File: config.mk
export PLATFORM = ihp-sg13g2
export DESIGN_NAME = wrr_credit_ctrl
export DESIGN_NICKNAME = d
export VERILOG_FILES = /design/src/rtl/wrr_pkg.sv /design/src/rtl/wrr_credit_cell.sv /design/src/rtl/wrr_credit_ctrl.sv
export SDC_FILE = /design/constraint.sdc
export NUM_CORES = 1
export LEC_CHECK = 0
export ABC_CLOCK_PERIOD_IN_PS = 1090
export BUFFER_PORTS_ARGS = -buffer_cell sg13g2_buf_4
export CORE_MARGIN = 22
export CORE_UTILIZATION = 43
export CTS_CLUSTER_SIZE = 7
export DETAILED_ROUTE_END_ITERATION = 6
export PLACE_DENSITY = 0.75
export SLEW_MARGIN = 20
export SYNTH_ARGS = -nofsm -noshare
export SYNTH_HDL_FRONTEND = slang
export SYNTH_SLANG_ARGS = --single-unit
File: constraint.sdc
create_clock -name clk -period 1.09 [get_ports clk]
set_input_delay 0.218 -clock clk [delete_from_list [all_inputs] [get_ports clk]]
set_output_delay 0.218 -clock clk [all_outputs]
set_load 0.01 [all_outputs]
File: src/rtl/wrr_pkg.sv
// Shared constants, state encoding and helpers for the WRR credit/pop controller.
// Optional feature macro: WRR_CREDIT_CARRY_EN (carry leftover credit into reload).
package wrr_pkg;

    localparam int NUM_Q = 8;
    localparam int W_W   = 4;
    localparam int IDX_W = 3;

    // Saturation ceiling for a credit lane
    localparam logic [W_W-1:0] W_MAX = 4'd15;

    typedef enum logic {
        SERVE  = 1'b0,
        RELOAD = 1'b1
    } state_t;

    // Extract lane k from a packed per-queue weight vector
    function automatic logic [W_W-1:0] lane_slice(input logic [NUM_Q*W_W-1:0] vec,
                                                  input logic [IDX_W-1:0]     k);
        lane_slice = vec[int'(k)*W_W +: W_W];
    endfunction

    // One-hot decode of a queue index
    function automatic logic [NUM_Q-1:0] onehot(input logic [IDX_W-1:0] idx);
        onehot = {{(NUM_Q-1){1'b0}}, 1'b1} << idx;
    endfunction

endpackage

File: src/rtl/wrr_credit_cell.sv
// Per-queue credit cell: shadow weight, current credit, decrement and reload.
// With WRR_CREDIT_CARRY_EN defined, a non-empty queue keeps its leftover credit
// at reload (saturating at W_MAX); otherwise reload overwrites the credit.
module wrr_credit_cell
    import wrr_pkg::*;
#(
    parameter logic [W_W-1:0] WEIGHT_RST = 4'd1
) (
    input  logic           clk,
    input  logic           rst_n,
    input  logic [W_W-1:0] cfg_weight,
    input  logic           cfg_load,
    input  logic           empty,
    input  logic           reload,
    input  logic           dec,
    output logic [W_W-1:0] credit,
    output logic           eligible,
    output logic           weighted
);

    localparam logic [W_W-1:0] ZERO_W = {W_W{1'b0}};
    localparam logic [W_W-1:0] ONE_W  = {{(W_W-1){1'b0}}, 1'b1};

    logic [W_W-1:0] shadow_r;
    logic [W_W-1:0] credit_r;
    logic [W_W-1:0] credit_nxt_s;
`ifdef WRR_CREDIT_CARRY_EN
    logic [W_W:0]   carry_sum_s;
`endif

    // Shadow weight: latched on cfg_load, only consumed at the next reload
    always_ff @(posedge clk or negedge rst_n) begin
        if (!rst_n) begin
            shadow_r <= WEIGHT_RST;
        end else if (cfg_load) begin
            shadow_r <= cfg_weight;
        end else begin
            shadow_r <= shadow_r;
        end
    end

    // Next credit: reload wins over decrement; decrement never goes below zero
    always_comb begin
        credit_nxt_s = credit_r;
`ifdef WRR_CREDIT_CARRY_EN
        carry_sum_s  = {1'b0, credit_r} + {1'b0, shadow_r};
`endif
        if (reload) begin
`ifdef WRR_CREDIT_CARRY_EN
            if (!empty) begin
                if (carry_sum_s > {1'b0, W_MAX}) begin
                    credit_nxt_s = W_MAX;
                end else begin
                    credit_nxt_s = carry_sum_s[W_W-1:0];
                end
            end else begin
                credit_nxt_s = shadow_r;
            end
`else
            credit_nxt_s = shadow_r;
`endif
        end else if (dec && (credit_r != ZERO_W)) begin
            credit_nxt_s = credit_r - ONE_W;
        end else begin
            credit_nxt_s = credit_r;
        end
    end

    // Credit register
    always_ff @(posedge clk or negedge rst_n) begin
        if (!rst_n) begin
            credit_r <= ZERO_W;
        end else begin
            credit_r <= credit_nxt_s;
        end
    end

    assign credit   = credit_r;
    assign eligible = !empty && (credit_r != ZERO_W);
    // Queue has work and a non-zero weight for the next round
    assign weighted = !empty && (shadow_r != ZERO_W);

endmodule

File: src/rtl/wrr_credit_ctrl.sv
// Credit and pop controller for the 8-queue WRR FIFO. Holds per-queue credits
// for the external max-weight selector, pops the selected queue and reloads
// credits at round end. Optional macro: WRR_CREDIT_CARRY_EN (see wrr_credit_cell).
module wrr_credit_ctrl
    import wrr_pkg::*;
#(
    parameter logic [W_W-1:0] WEIGHT_RST = 4'd1
) (
    input  logic                 clk,
    input  logic                 rst_n,
    input  logic [NUM_Q*W_W-1:0] cfg_weight,
    input  logic                 cfg_load,
    input  logic [NUM_Q-1:0]     empty,
    input  logic [IDX_W-1:0]     sel_idx,
    input  logic                 rd_req,
    output logic [NUM_Q*W_W-1:0] cur_weight,
    output logic [NUM_Q-1:0]     rd_en,
    output logic                 rd_valid,
    output logic [IDX_W-1:0]     rd_qid,
    output logic                 round_done
);

    state_t             state_r;
    state_t             state_nxt_s;
    logic               reload_s;
    logic               pop_s;
    logic [NUM_Q-1:0]   dec_s;
    logic [NUM_Q-1:0]   elig_s;
    logic [NUM_Q-1:0]   weighted_s;

    logic [NUM_Q-1:0]   rd_en_r;
    logic               rd_valid_r;
    logic [IDX_W-1:0]   rd_qid_r;
    logic               round_done_r;

    genvar k;
    generate
        for (k = 0; k < NUM_Q; k++) begin : g_cell
            wrr_credit_cell #(
                .WEIGHT_RST (WEIGHT_RST)
            ) u_cell (
                .clk        (clk),
                .rst_n      (rst_n),
                .cfg_weight (cfg_weight[k*W_W +: W_W]),
                .cfg_load   (cfg_load),
                .empty      (empty[k]),
                .reload     (reload_s),
                .dec        (dec_s[k]),
                .credit     (cur_weight[k*W_W +: W_W]),
                .eligible   (elig_s[k]),
                .weighted   (weighted_s[k])
            );
        end
    endgenerate

    // State register; reset lands in RELOAD so the first action is a reload
    always_ff @(posedge clk or negedge rst_n) begin
        if (!rst_n) begin
            state_r <= RELOAD;
        end else begin
            state_r <= state_nxt_s;
        end
    end

    // Next state and pop/reload decisions; sel_idx is trusted only if eligible
    always_comb begin
        state_nxt_s = state_r;
        reload_s    = 1'b0;
        pop_s       = 1'b0;
        case (state_r)
            SERVE: begin
                pop_s = rd_req && elig_s[sel_idx];
                // Round ends when nothing is servable but some queue has
                // work with a non-zero weight; zero-weight work never loops
                if ((elig_s == {NUM_Q{1'b0}}) && (weighted_s != {NUM_Q{1'b0}})) begin
                    state_nxt_s = RELOAD;
                end else begin
                    state_nxt_s = SERVE;
                end
            end
            RELOAD: begin
                reload_s    = 1'b1;
                state_nxt_s = SERVE;
            end
            default: begin
                state_nxt_s = RELOAD;
            end
        endcase
    end

    assign dec_s = pop_s ? onehot(sel_idx) : {NUM_Q{1'b0}};

    // Registered pop strobe, index and round-done pulse; rd_qid holds between pops
    always_ff @(posedge clk or negedge rst_n) begin
        if (!rst_n) begin
            rd_en_r      <= {NUM_Q{1'b0}};
            rd_valid_r   <= 1'b0;
            rd_qid_r     <= {IDX_W{1'b0}};
            round_done_r <= 1'b0;
        end else begin
            round_done_r <= reload_s;
            if (pop_s) begin
                rd_en_r    <= onehot(sel_idx);
                rd_valid_r <= 1'b1;
                rd_qid_r   <= sel_idx;
            end else begin
                rd_en_r    <= {NUM_Q{1'b0}};
                rd_valid_r <= 1'b0;
                rd_qid_r   <= rd_qid_r;
            end
        end
    end

    assign rd_en      = rd_en_r;
    assign rd_valid   = rd_valid_r;
    assign rd_qid     = rd_qid_r;
    assign round_done = round_done_r;

endmodule

Word-level counts from Yosys, hierarchy flattened. Index checks and enable logic that the tools add are counted.

Bits in registers: 78. Bits in latches: 0. Bits in writable memories: 0. Memory bits (read-only): 0. Bits of input ports: 47. Output and inout bits: 45. Logic and storage cells: 116. Memories: 0.

Add/sub/neg operators: 8. $mul: 0. Div/mod/pow operators: 0. Magnitude comparators: 1. Equality and inequality tests: 0. Shift-type cells: 1. Mux-type cells: 24. Bitwise operators: 1. Reductions and logical operators: 60.

Operators with widths (number): $mux 4 (16); $reduce_bool 4->1 (16); $sub 4x1->4 const B (8); $logic_and 1x1->1 (26); $reduce_bool 2->1 (8); $logic_not 1->1 (8); $logic_not 8->1 (1); $mux 8 (1); $reduce_bool 8->1 (1); $shl 1x3->8 const A (1); $mux 1 (5); $lt 3x4->1 const B (1); $bmux 1 s3 (1); $pmux 1 s2 (1); $not 1->1 (1).

Logic depth before layout (Yosys ltp). Gate-level depths: netlist of run 1.

Word-level depth: 10. Depth in mapped cells: 6. Mapped depth without buffers: 5.

Cells and area by module. From an unflattened synthesis of run 1, not the netlist that was laid out.

Cells, all modules: 365. Area total of the unflattened synthesis: 6614.7 um2.

Modules (own cells, without submodules): wrr_credit_cell (instances 8, cells each 39, area each 685.8 um2, seq. area each 391.9 um2); wrr_credit_ctrl (instances 1, cells each 53, area each 1128.6 um2, seq. area each 685.8 um2).

Least setup slack after synthesis of run 1. No wires, ideal clock.

Path type: register to register. Start: reg g_cell[2].u_cell.credit_r[0]. End: reg rd_qid_r[0], in the netlist rd_qid[0]. Library setup time: 0.119 ns. Data arrival time: 1.036 ns. Required time: 0.971 ns. Path slack: -0.065 ns. Stages on the path, launching flop included: 6. Path buffers: 0. Period minus slack after synthesis: 1.155 ns. Cell sequence: dfrbpq_1 or4_2 a221oi_1 or3_1 nand4_1 mux2_1.

Word-level cells in the longest chain between the ends: 6.

RTL lines: start, declared (line wrr_credit_cell.sv:25) `logic [W_W-1:0] credit_r;`; start signal, assigned (line wrr_credit_cell.sv:74) `credit_r <= credit_nxt_s;`; $reduce_bool 4->1 (line wrr_credit_cell.sv:79) `assign eligible = !empty && (credit_r != ZERO_W);`; $logic_and 1x1->1 (line wrr_credit_cell.sv:79); $bmux 1 s3 (line wrr_credit_ctrl.sv:72) `pop_s = rd_req && elig_s[sel_idx];`; $mux 1 (not written as such) (line wrr_credit_ctrl.sv:72); $logic_and 1x1->1 (line wrr_credit_ctrl.sv:72); $mux 1 (line wrr_credit_ctrl.sv:70) `case (state_r)`; net pop_s (line wrr_credit_ctrl.sv:26) `logic pop_s;`; end signal, assigned (line wrr_credit_ctrl.sv:98) `rd_qid_r <= {IDX_W{1'b0}};`; end signal, assigned (line wrr_credit_ctrl.sv:105) `rd_qid_r <= sel_idx;`; end signal, assigned (line wrr_credit_ctrl.sv:109) `rd_qid_r <= rd_qid_r;`; end, declared (line wrr_credit_ctrl.sv:33) `logic [IDX_W-1:0] rd_qid_r;`.

The timed path passes the listed nets, and every way through them passes these cells. The select of a mux whose other input is x is not followed. A chain may end at the register's enable or synchronous reset.

Worst setup path in the final report of run 1.
Start: reg g_cell[0].u_cell.credit_r[1]. End: reg rd_qid_r[1], in the netlist rd_qid[1].

Word-level cells in the longest chain between the ends: 6.

RTL lines (line): start, declared (wrr_credit_cell.sv:25); start signal, assigned (wrr_credit_cell.sv:74); $reduce_bool 4->1 (wrr_credit_cell.sv:79); $logic_and 1x1->1 (wrr_credit_cell.sv:79); $bmux 1 s3 (wrr_credit_ctrl.sv:72); $mux 1 (not written as such) (wrr_credit_ctrl.sv:72); $logic_and 1x1->1 (wrr_credit_ctrl.sv:72); $mux 1 (wrr_credit_ctrl.sv:70); net pop_s (wrr_credit_ctrl.sv:26).

The timed path passes the listed nets, and every way through them passes these cells. The select of a mux whose other input is x is not followed.

==> summary.md, run 1 <==
| Metric | Value |
|---|---|
| Syn_nets | 396 |
| Clock Skew | 0.00459 ns |
| Fin util | 0.631 |
| Register Area | 3830 um^2 |
| Dpl ws | -0.171 ns |
| RR Endpoint | rd_qid[1]$_DFFE_PN0P_ |
| CP Max Fanout | 3 |
| Worst Path Class, Setup | reg -> reg |
| Hold WC Path Type | in -> reg |
| Htree depth | 4 |
| Relative slew margins | 0.900 |
| #FFs+latches synth | 78 |
| Post-synthesis sequential area ratio | 0.573 |
| Initial DRC count | 162 |
| Ys flop type | dfrbpq_1 |
| CTS tree | done |
| WL per Instance | 27.2 um |
| Die Span Y | 169 um |
| Slew @ Worst Pin | 0.252 ns |
| Failing checks | max-fanout violations, negative setup slack |
| Final setup vio count | 5 |
| Achievable Freq | 855 MHz |
| CTS max path bufs | 2 |
| Residual DRC | 0 |
| Vias in the first global route | 3,398 |
| Metal3 wire length | 6.70 mm |
| Worst-path clk slew | 0.03 ns |
| Synthesized area per cell | 19.1 um^2 |
| Vias per cell | 5.78 |
| Synth top area share | 0.573 |
| Final Max Tran Viols | 0 |
| Tap Count | 0 |
| Clock Root Buffer | buf_4 |
| Nets | 606 |
| Netlist cell types | 30 |
| I/O pins | 92 |
| Worst R2R Path Depth | 6 |
| First-pass GRT wire length | 23.3 mm |
| Synth Cell Area | 6670 um^2 |
| Status | finished with violations |
| CP startpoint kind | register |
| RSZ-0062 raised after global routing | true |
| Hold Startpoint | cfg_weight[28] |
| Final Non-Filler Cells | 568 |
| Final ANT Viol Nets | 0 |
| Largest net degree at the start of global routing | 17 |
| Most instantiated library cell after synthesis | dfrbpq_1 |
| Initial antenna violation count | 0 |
| Final instance area | 9490 um^2 |
| Top layer in use | Metal5 |
| Cell taking the most area after synthesis | dfrbpq_1 |
| Critical Path AT | 1.38 ns |
| TritonCTS Buffers | 17 |
| Hold Path Cell Cnt | 2 |
| WHS | 0.0280 ns |
| Critical Path Sink Type | register |
| Die ar. | 28,400 um^2 |
| Area Overhead vs Synth | 42.3% |
| Register-to-register setup slack | -0.08 ns |
| GRT Overall Usage | 0.0745 |
| Synth Warn # | 1 |
| Final hold vios | 0 |
| Largest cells by area after synthesis | dfrbpq_1, mux2_1, a21oi_1 |
| # Max-Cap Violations | 0 |
| Post-route clock period utilization | 1.07 |
| Share of cells above drive strength 1 | 0.301 |
| Gpl congestion | 0.531 |
| Setup slack after layout | -0.0799 ns |
| Metal4 wire len | 547 um |
| Core Box Area | 15,000 um^2 |
| Post-DP Area | 8650 um^2 |
| Num rows | 32 |
| First drt pass iteration count | 4 |
| Worst skew pair latency | 0.33 ns |
| HPWL after detailed placement | 12.3 mm |
| Die X | 169 um |
| Grt total ovfl | 0 |
| Hold Path End | g_cell[7].u_cell.shadow_r[0]$_DFFE_PN1P_ |
| Min Tclk post-route | 1.17 ns |
| WL final | 15.5 mm |
| FILL cells | 752 |
| Max-fanout violation count | 1 |
| Multi-input logic area | 2800 um^2 |
| LEAKAGE | 422 nW |
| Initial core utilization | 0.443 |
| Total power | 9.07 mW |
| R2R Path Start | g_cell[0].u_cell.credit[1]$_DFFE_PN0P_ |
| Synth cell count leaders | dfrbpq_1, nor2_1, a21oi_1, mux2_1, nor2b_1 |
| WL Metal2 | 8.18 mm |
| Power Dens Cells | 956 nW/um^2 |
| Cell count after synthesis | 349 |
| Placed cells | 521 |
| Port buffer count | 91 |
| Req. time, crit path | 1.30 ns |
| Max IR drop VDD | 0.0157 V |
| Antenna cells | 0 |
| Routed vias | 3,284 |
| Setup TNS | -0.274 ns |
| Clk sink count | 78 |
## layout by cell type, fill, tap and decap left out, types with 7 or more instances in the layout
cell and count:
xnor2_1 11, dfrbpq_2 7, buf_8 20, nor4_2 10, or2_1 7, buf_1 88, o21ai_1 17, dfrbpq_1 71
buf_4 97, mux2_1 30, nor2_1 40, buf_2 22, inv_1 8, nand2_1 17, a21oi_1 35, nor2b_1 21
a21o_1 7
## worst max-delay path: stages, from the launching register on
cell	delay (ns)
dfrbpq_2	0.18
or4_1	0.23
a221oi_1	0.15
or3_1	0.15
nand4_1	0.09
buf_2	0.11
mux2_1	0.13
## layer usage
layer   global-route usage  vias up
Metal4             0.00240        3
Metal2               0.188     1491
Metal5                   0        -
Metal3               0.116       82
Metal1                   -     1708
## worst max path at each step
stage	start	endpoint	cells past startpoint
after floorplan	g_cell[2].u_cell.credit[0]$_DFFE_PN0P_	rd_qid[0]$_DFFE_PN0P_	5
after global placement	sel_idx[2]	g_cell[1].u_cell.credit[1]$_DFFE_PN0P_	7
after detailed placement	sel_idx[2]	g_cell[0].u_cell.credit[1]$_DFFE_PN0P_	7
after CTS	g_cell[1].u_cell.credit[1]$_DFFE_PN0P_	rd_qid[1]$_DFFE_PN0P_	6
after global routing	g_cell[2].u_cell.credit[1]$_DFFE_PN0P_	rd_qid[1]$_DFFE_PN0P_	6
final	g_cell[0].u_cell.credit[1]$_DFFE_PN0P_	rd_qid[1]$_DFFE_PN0P_	6
## kinds of logic (layout without fill, tap and decap cells)
| kind of cell | count (synthesis) | after routing | synth area share |
|---|---|---|---|
| flops | 78 | 78 | 0.573 |
| xor+xnor | 17 | 17 | 0.0370 |
| simple gates | 139 | 139 | 0.190 |
| buf+inv | 22 | 241 | 0.0261 |
| compound gates | 63 | 63 | 0.0917 |
| mux | 30 | 30 | 0.0816 |
## power breakdown
group	internal, mW	switching (mW)	total, mW
registers	4.64	0.235	4.87
logic	1.21	1.04	2.25
clock network	1.20	0.747	1.95
## layout make-up
type / instances / area share
clock buffer: 26 / 0.0482
timing repair buffer: 207 / 0.249
multi-input combinational: 249 / 0.295
clock inverter: 2 / 0.00115
inverter: 6 / 0.00344
sequential: 78 / 0.404
## state kept, by name, summed over array words and instances, names as in the netlist
register / cells
g_cell.u_cell.shadow_r: 32
g_cell.u_cell.credit: 32
rd_valid: 1
rd_qid: 3
rd_en: 8
round_done: 1
state_r: 1
## repair_timing
action                     4_1_cts  5_1_grt
setup buffers                    4       11
hold endpoints to repair         0        6
pin swaps                       10        9
resized for setup                7       30
hold buffers                     0        6
setup endpoints to repair       15       31
cloned                           0        0
Power figures use the tool's default switching activity.
==> run 2, diff against run 1 <==
- CTS_BUF_LIST: default -> sg13g2_buf_4 sg13g2_buf_8 sg13g2_buf_16
==> run 2 against run 1 <==
The flow still finishes with violations (max-fanout violations, negative setup slack). Clock skew up 0.0020 ns. Highest routed layer is now Metal4. Critical path type unchanged. Wire length increased by 13%. Worst hold slack improved by 0.012 ns. Utilization up 8.8 points. Clock power increased by 66%. First-iteration DRC count is 1.2% higher. Register-to-register slack worse by 0.05 ns. Critical endpoint unchanged. Total power is 24% higher. Worst setup slack got worse by 0.048 ns. Sequential cell count did not move. Global-route usage rose by 0.65 points.
==> summary.md, run 2 (synthesis results as in run 1) <==
| Metric | Value |
|---|---|
| Achievable Freq | 821 MHz |
| Power Dens Cells | 1040 nW/um^2 |
| Die ar. | 28,400 um^2 |
| Gpl congestion | 0.531 |
| # Max-Cap Violations | 0 |
| WL per Instance | 28.6 um |
| Worst Path Class, Setup | reg -> reg |
| HPWL after detailed placement | 12.3 mm |
| Delay-heaviest family, CP | simple AND/OR/NAND/NOR gates |
| Max IR drop VDD | 0.0175 V |
| WL final | 17.4 mm |
| CP bufs+invs | 1 |
| Min Tclk post-route | 1.22 ns |
| Clock Root Buffer | buf_4 |
| Max stage delay on crit path | 0.24 ns |
| Tap Count | 0 |
| Vias in the first global route | 3,661 |
| Worst-path clk slew | 0.04 ns |
| CP Max Fanout | 3 |
| Register-to-register setup slack | -0.13 ns |
| Critical-path cell list | or4_1 -> a221oi_1 -> or3_1 -> nand4_1 -> buf_2 -> mux2_1 |
| Port buffer count | 91 |
| Antenna cells | 0 |
| Htree depth | 4 |
| Final instance area | 10,800 um^2 |
| Relative slew margins | 0.869 |
| Worst R2R Path Depth | 6 |
| Most common cell after layout, fill and taps aside | buf_4 |
| First drt pass iteration count | 4 |
| GRT Overall Usage | 0.0811 |
| FILL cells | 604 |
| Share of cells above drive strength 1 | 0.343 |
| Num rows | 32 |
| Core Box Area | 15,000 um^2 |
| CP max-delay cell | or4_1 |
| Post-DP Area | 8650 um^2 |
| Worst skew pair latency | 0.46 ns |
| Failing checks | max-fanout violations, negative setup slack |
| Initial antenna violation count | 0 |
| Max-fanout violation count | 1 |
| Vias per cell | 5.91 |
| Setup slack after layout | -0.128 ns |
| I/O pins | 92 |
| Residual DRC | 0 |
| CTS max path bufs | 2 |
| R2R Path Start | g_cell[0].u_cell.credit[1]$_DFFE_PN0P_ |
| TritonCTS Buffers | 17 |
| Die X | 169 um |
| Stages on the worst setup path | 6 |
| Die Span Y | 169 um |
| Critical Path Sink Type | register |
| Largest net degree at the start of global routing | 17 |
| Hold Path Cell Cnt | 3 |
| Hold Startpoint | empty[0] |
| Post-route clock period utilization | 1.12 |
| Multi-input logic area | 2790 um^2 |
| First-pass GRT wire length | 25.5 mm |
| Routed vias | 3,604 |
| Hold Path End | rd_en[0]$_DFF_PN0_ |
| Most frequent cells in the layout | buf_4, buf_1, dfrbpq_1 |
| Req. time, crit path | 1.43 ns |
| Clock Skew | 0.00655 ns |
| Hold WC Path Type | in -> reg |
| Grt total ovfl | 0 |
| RR Endpoint | rd_qid[1]$_DFFE_PN0P_ |
| Initial DRC count | 164 |
| Nets | 648 |
| Final hold vios | 0 |
| Register Area | 3870 um^2 |
| WHS | 0.0399 ns |
| LEAKAGE | 388 nW |
| Final ANT Viol Nets | 0 |
| Area Overhead vs Synth | 62.1% |
| Slew @ Worst Pin | 0.328 ns |
| CP startpoint kind | register |
| RSZ-0062 raised after global routing | true |
| Clk sink count | 78 |
| Initial core utilization | 0.443 |
| Final setup vio count | 14 |
| Crit path launch | g_cell[0].u_cell.credit[1]$_DFFE_PN0P_ |
| Critical Path AT | 1.56 ns |
| Final Max Tran Viols | 0 |
| Status | finished with violations |
| CTS tree | done |
[run 2: cell types whose count changed in the layout (fill, tap and decap cells not counted), moves of 5 or more]
cell           previous run  this run
buf_16                    0        16
inv_1                     8        17
buf_1                    88        72
dfrbpq_2                  7        26
dlygate4sd3_1             6        34
buf_4                    97        92
buf_8                    20        31
dfrbpq_1                 71        52
[run 2: worst max path at each step]
stage	end	slack [ns]
after global placement	g_cell[1].u_cell.credit[1]$_DFFE_PN0P_	-0.07
after detailed placement	g_cell[0].u_cell.credit[1]$_DFFE_PN0P_	-0.17
after global routing	g_cell[2].u_cell.credit[1]$_DFFE_PN0P_	-0.17
final	rd_qid[1]$_DFFE_PN0P_	-0.13
after floorplan	rd_qid[0]$_DFFE_PN0P_	-0.01
after CTS	rd_qid[1]$_DFFE_PN0P_	-0.04
[run 2: what timing repair did]
action,in CTS,in global routing
hold buffers,34,0
setup buffers,5,23
gates resized for setup,37,70
pin swaps,6,16
endpoints found under the setup margin,40,59
endpoints found under the hold margin,33,0
[run 2: layout make-up]
| class | instances | area share |
|---|---|---|
| sequential | 78 | 0.358 |
| timing repair buffer | 249 | 0.307 |
| multi-input combinational | 249 | 0.258 |
| clock buffer | 17 | 0.0685 |
| clock inverter | 11 | 0.00554 |
| inverter | 6 | 0.00302 |
[run 2: where the power goes]
group	internal (mW)	switching [mW]	total [mW]
combinational	1.89	1.14	3.03
sequential	4.69	0.320	5.01
clock	2.27	0.957	3.23
total	8.86	2.42	11.3
[run 2: metrics by stage]
step	power (mW)	setup slack, ns	cells	setup TNS (ns)	util
5_1_grt	11.7	-0.168	610	-2.21	0.719
3_3_place_gp	6.94	-0.0748	521	-0.898	0.575
6_report	11.3	-0.128	610	-0.749	0.719
2_1_floorplan	5.72	-0.0111	349	-0.0380	-
3_5_place_dp	7.02	-0.171	521	-1.69	0.575
4_1_cts	10.7	-0.0411	588	-0.168	0.678
[run 2: tightest hold or removal path, cell delays in order]
cell	delay (ns)
buf_4	0.08
or2_1	0.09
nor4_2	0.07
[run 2: routing by layer]
metal	track usage	routed length, um	up-vias
Metal1	-	-	1800
Metal2	0.210	9520	1685
Metal3	0.122	7210	119
Metal4	0.00288	712	0
Metal5	0	0	-
==> run 3, diff against run 2 <==
- BUFFER_PORTS_ARGS: -buffer_cell sg13g2_buf_4 -> default
- DONT_BUFFER_PORTS: default -> 1
- PLACE_DENSITY: 0.75 -> 0.67
- SETUP_SLACK_MARGIN: default -> 0.15
==> run 3 against run 2 <==
The flow finishes with violations (negative hold slack, max-fanout violations, negative setup slack). Fmax grew 0.97%. Combinational power decreased by 13%. Critical path depth stayed put. Utilization decreased by 5.7 points. Sequential cell count stayed put. Via count down 11%. Count of clock-buffer cells in the layout is the same. Critical endpoint unchanged. Worst setup slack better by 0.012 ns. Total power is 2.6% lower.
==> summary.md, run 3 (synthesis results as in run 1) <==
| Metric | Value |
|---|---|
| CTS tree | done |
| Final hold vios | 83 |
| Num rows | 32 |
| TritonCTS Buffers | 17 |
| # Max-Cap Violations | 0 |
| Hold WC Path Type | in -> async |
| Gpl congestion | 0.546 |
| RSZ-0062 raised after global routing | true |
| Share of cells above drive strength 1 | 0.298 |
| Hold buffers post-CTS | 50 |
| Most frequent cells in the layout | dlygate4sd3_1, dfrbpq_1, buf_1 |
| Final instance area | 9960 um^2 |
| Initial DRC count | 132 |
| Core Box Area | 15,000 um^2 |
| FILL cells | 675 |
| WL per Instance | 31.8 um |
| Critical Path AT | 1.55 ns |
| Worst skew pair latency | 0.46 ns |
| Die X | 169 um |
| Clock Root Buffer | buf_4 |
| CTS max path bufs | 2 |
| Critical Path Sink Type | register |
| Tap Count | 0 |
| Worst-path clk slew | 0.04 ns |
| Worst Path Class, Setup | reg -> reg |
| Largest net degree at the start of global routing | 79 |
| Post-DP Area | 7120 um^2 |
| First-pass GRT wire length | 24.2 mm |
| Clk sink count | 78 |
| Max IR drop VDD | 0.0169 V |
| LEAKAGE | 422 nW |
| Post-route clock period utilization | 1.11 |
| Final setup vio count | 15 |
| Vias per cell | 6.10 |
| Req. time, crit path | 1.43 ns |
| WL final | 16.7 mm |
| CP Max Fanout | 3 |
| Area Overhead vs Synth | 49.3% |
| First drt pass iteration count | 4 |
| HPWL after detailed placement | 10.5 mm |
| Multi-input logic area | 2860 um^2 |
| Power Dens Cells | 1100 nW/um^2 |
| Failing checks | negative hold slack, max-fanout violations, negative setup slack |
| Die Span Y | 169 um |
| Achievable Freq | 829 MHz |
| Status | finished with violations |
| Register Area | 3880 um^2 |
| Antenna cells | 0 |
| Vias in the first global route | 3,238 |
| Grt total ovfl | 0 |
| Die ar. | 28,400 um^2 |
| Htree depth | 4 |
| I/O pins | 92 |
| CP startpoint kind | register |
| Port buffer count | 0 |
| WHS | -0.130 ns |
| Setup slack after layout | -0.116 ns |
| Max-fanout violation count | 1 |
| Initial core utilization | 0.443 |
| Final ANT Viol Nets | 0 |
| Clock Skew | 0.0114 ns |
| GRT Overall Usage | 0.0778 |
| Slew @ Worst Pin | 0.330 ns |
| Relative slew margins | 0.868 |
| Routed vias | 3,217 |
| Min Tclk post-route | 1.21 ns |
| Nets | 561 |
| Initial antenna violation count | 0 |
| Final Max Tran Viols | 0 |
| Residual DRC | 0 |
| Most common cell after layout, fill and taps aside | dlygate4sd3_1 |
run 3: path summary, 6_finish.rpt:
kind	to	slack (ns)	startpoint	cells after the start
max reg2reg	rd_qid[1]$_DFFE_PN0P_	-0.12	g_cell[2].u_cell.credit[0]$_DFFE_PN0P_	6
max in group asynchronous	g_cell[5].u_cell.credit[3]$_DFFE_PN0P_	1.17	rst_n	0
max	rd_qid[1]$_DFFE_PN0P_	-0.12	g_cell[2].u_cell.credit[0]$_DFFE_PN0P_	6
min	g_cell[1].u_cell.shadow_r[1]$_DFFE_PN0P_	-0.13	rst_n	0
min in group clk	rd_qid[1]$_DFFE_PN0P_	-0.09	sel_idx[1]	1
min reg2reg	g_cell[7].u_cell.credit[0]$_DFFE_PN0P_	0.29	g_cell[7].u_cell.shadow_r[0]$_DFFE_PN1P_	1
run 3: power by group:
group | total, mW | switching (mW) | internal, mW
Sequential | 5.06 | 0.353 | 4.71
Clock | 3.28 | 0.995 | 2.28
Combinational | 2.64 | 1.00 | 1.64
Total | 11.0 | 2.35 | 8.63
run 3: stage by stage:
step | util | TNS (ns) | setup WS, ns | instances | total power [mW]
2_1_floorplan | - | -0.0362 | -0.00955 | 349 | 5.76
3_3_place_gp | 0.473 | -0.133 | -0.0603 | 399 | 6.26
3_5_place_dp | 0.473 | -0.474 | -0.104 | 399 | 6.31
4_1_cts | 0.636 | -0.236 | -0.0697 | 507 | 10.6
5_1_grt | 0.662 | -2.19 | -0.181 | 527 | 11.4
6_report | 0.662 | -0.751 | -0.116 | 527 | 11.0
run 3: metal layers:
| metal | vias to the layer above | track usage | routed length (um) |
|---|---|---|---|
| Metal2 | 1516 | 0.205 | 9300 |
| Metal5 | - | 0 | 0 |
| Metal3 | 87 | 0.115 | 6800 |
| Metal4 | 0 | 0.00272 | 639 |
| Metal1 | 1614 | - | - |
run 3: timing repair:
| item | CTS | global route |
|---|---|---|
| endpoints found under the setup margin | 67 | 99 |
| gates resized for setup | 115 | 46 |
| pin swaps | 34 | 23 |
| setup buffers | 26 | 16 |
| hold endpoints to repair | 119 | 83 |
run 3: cell type report:
class | count | share of cell area
flip-flops and latches | 78 | 0.390
multi-input cells | 249 | 0.287
clock inverters | 15 | 0.00820
clock buffers | 17 | 0.0744
repair buffers | 162 | 0.237
inverters | 6 | 0.00346
run 3: critical path, stage by stage (launching register included):
cell and delay (ns):
dfrbpq_2 0.19, or4_2 0.25, a221oi_1 0.15, or3_1 0.13
nand4_1 0.10, buf_2 0.12, mux2_1 0.15
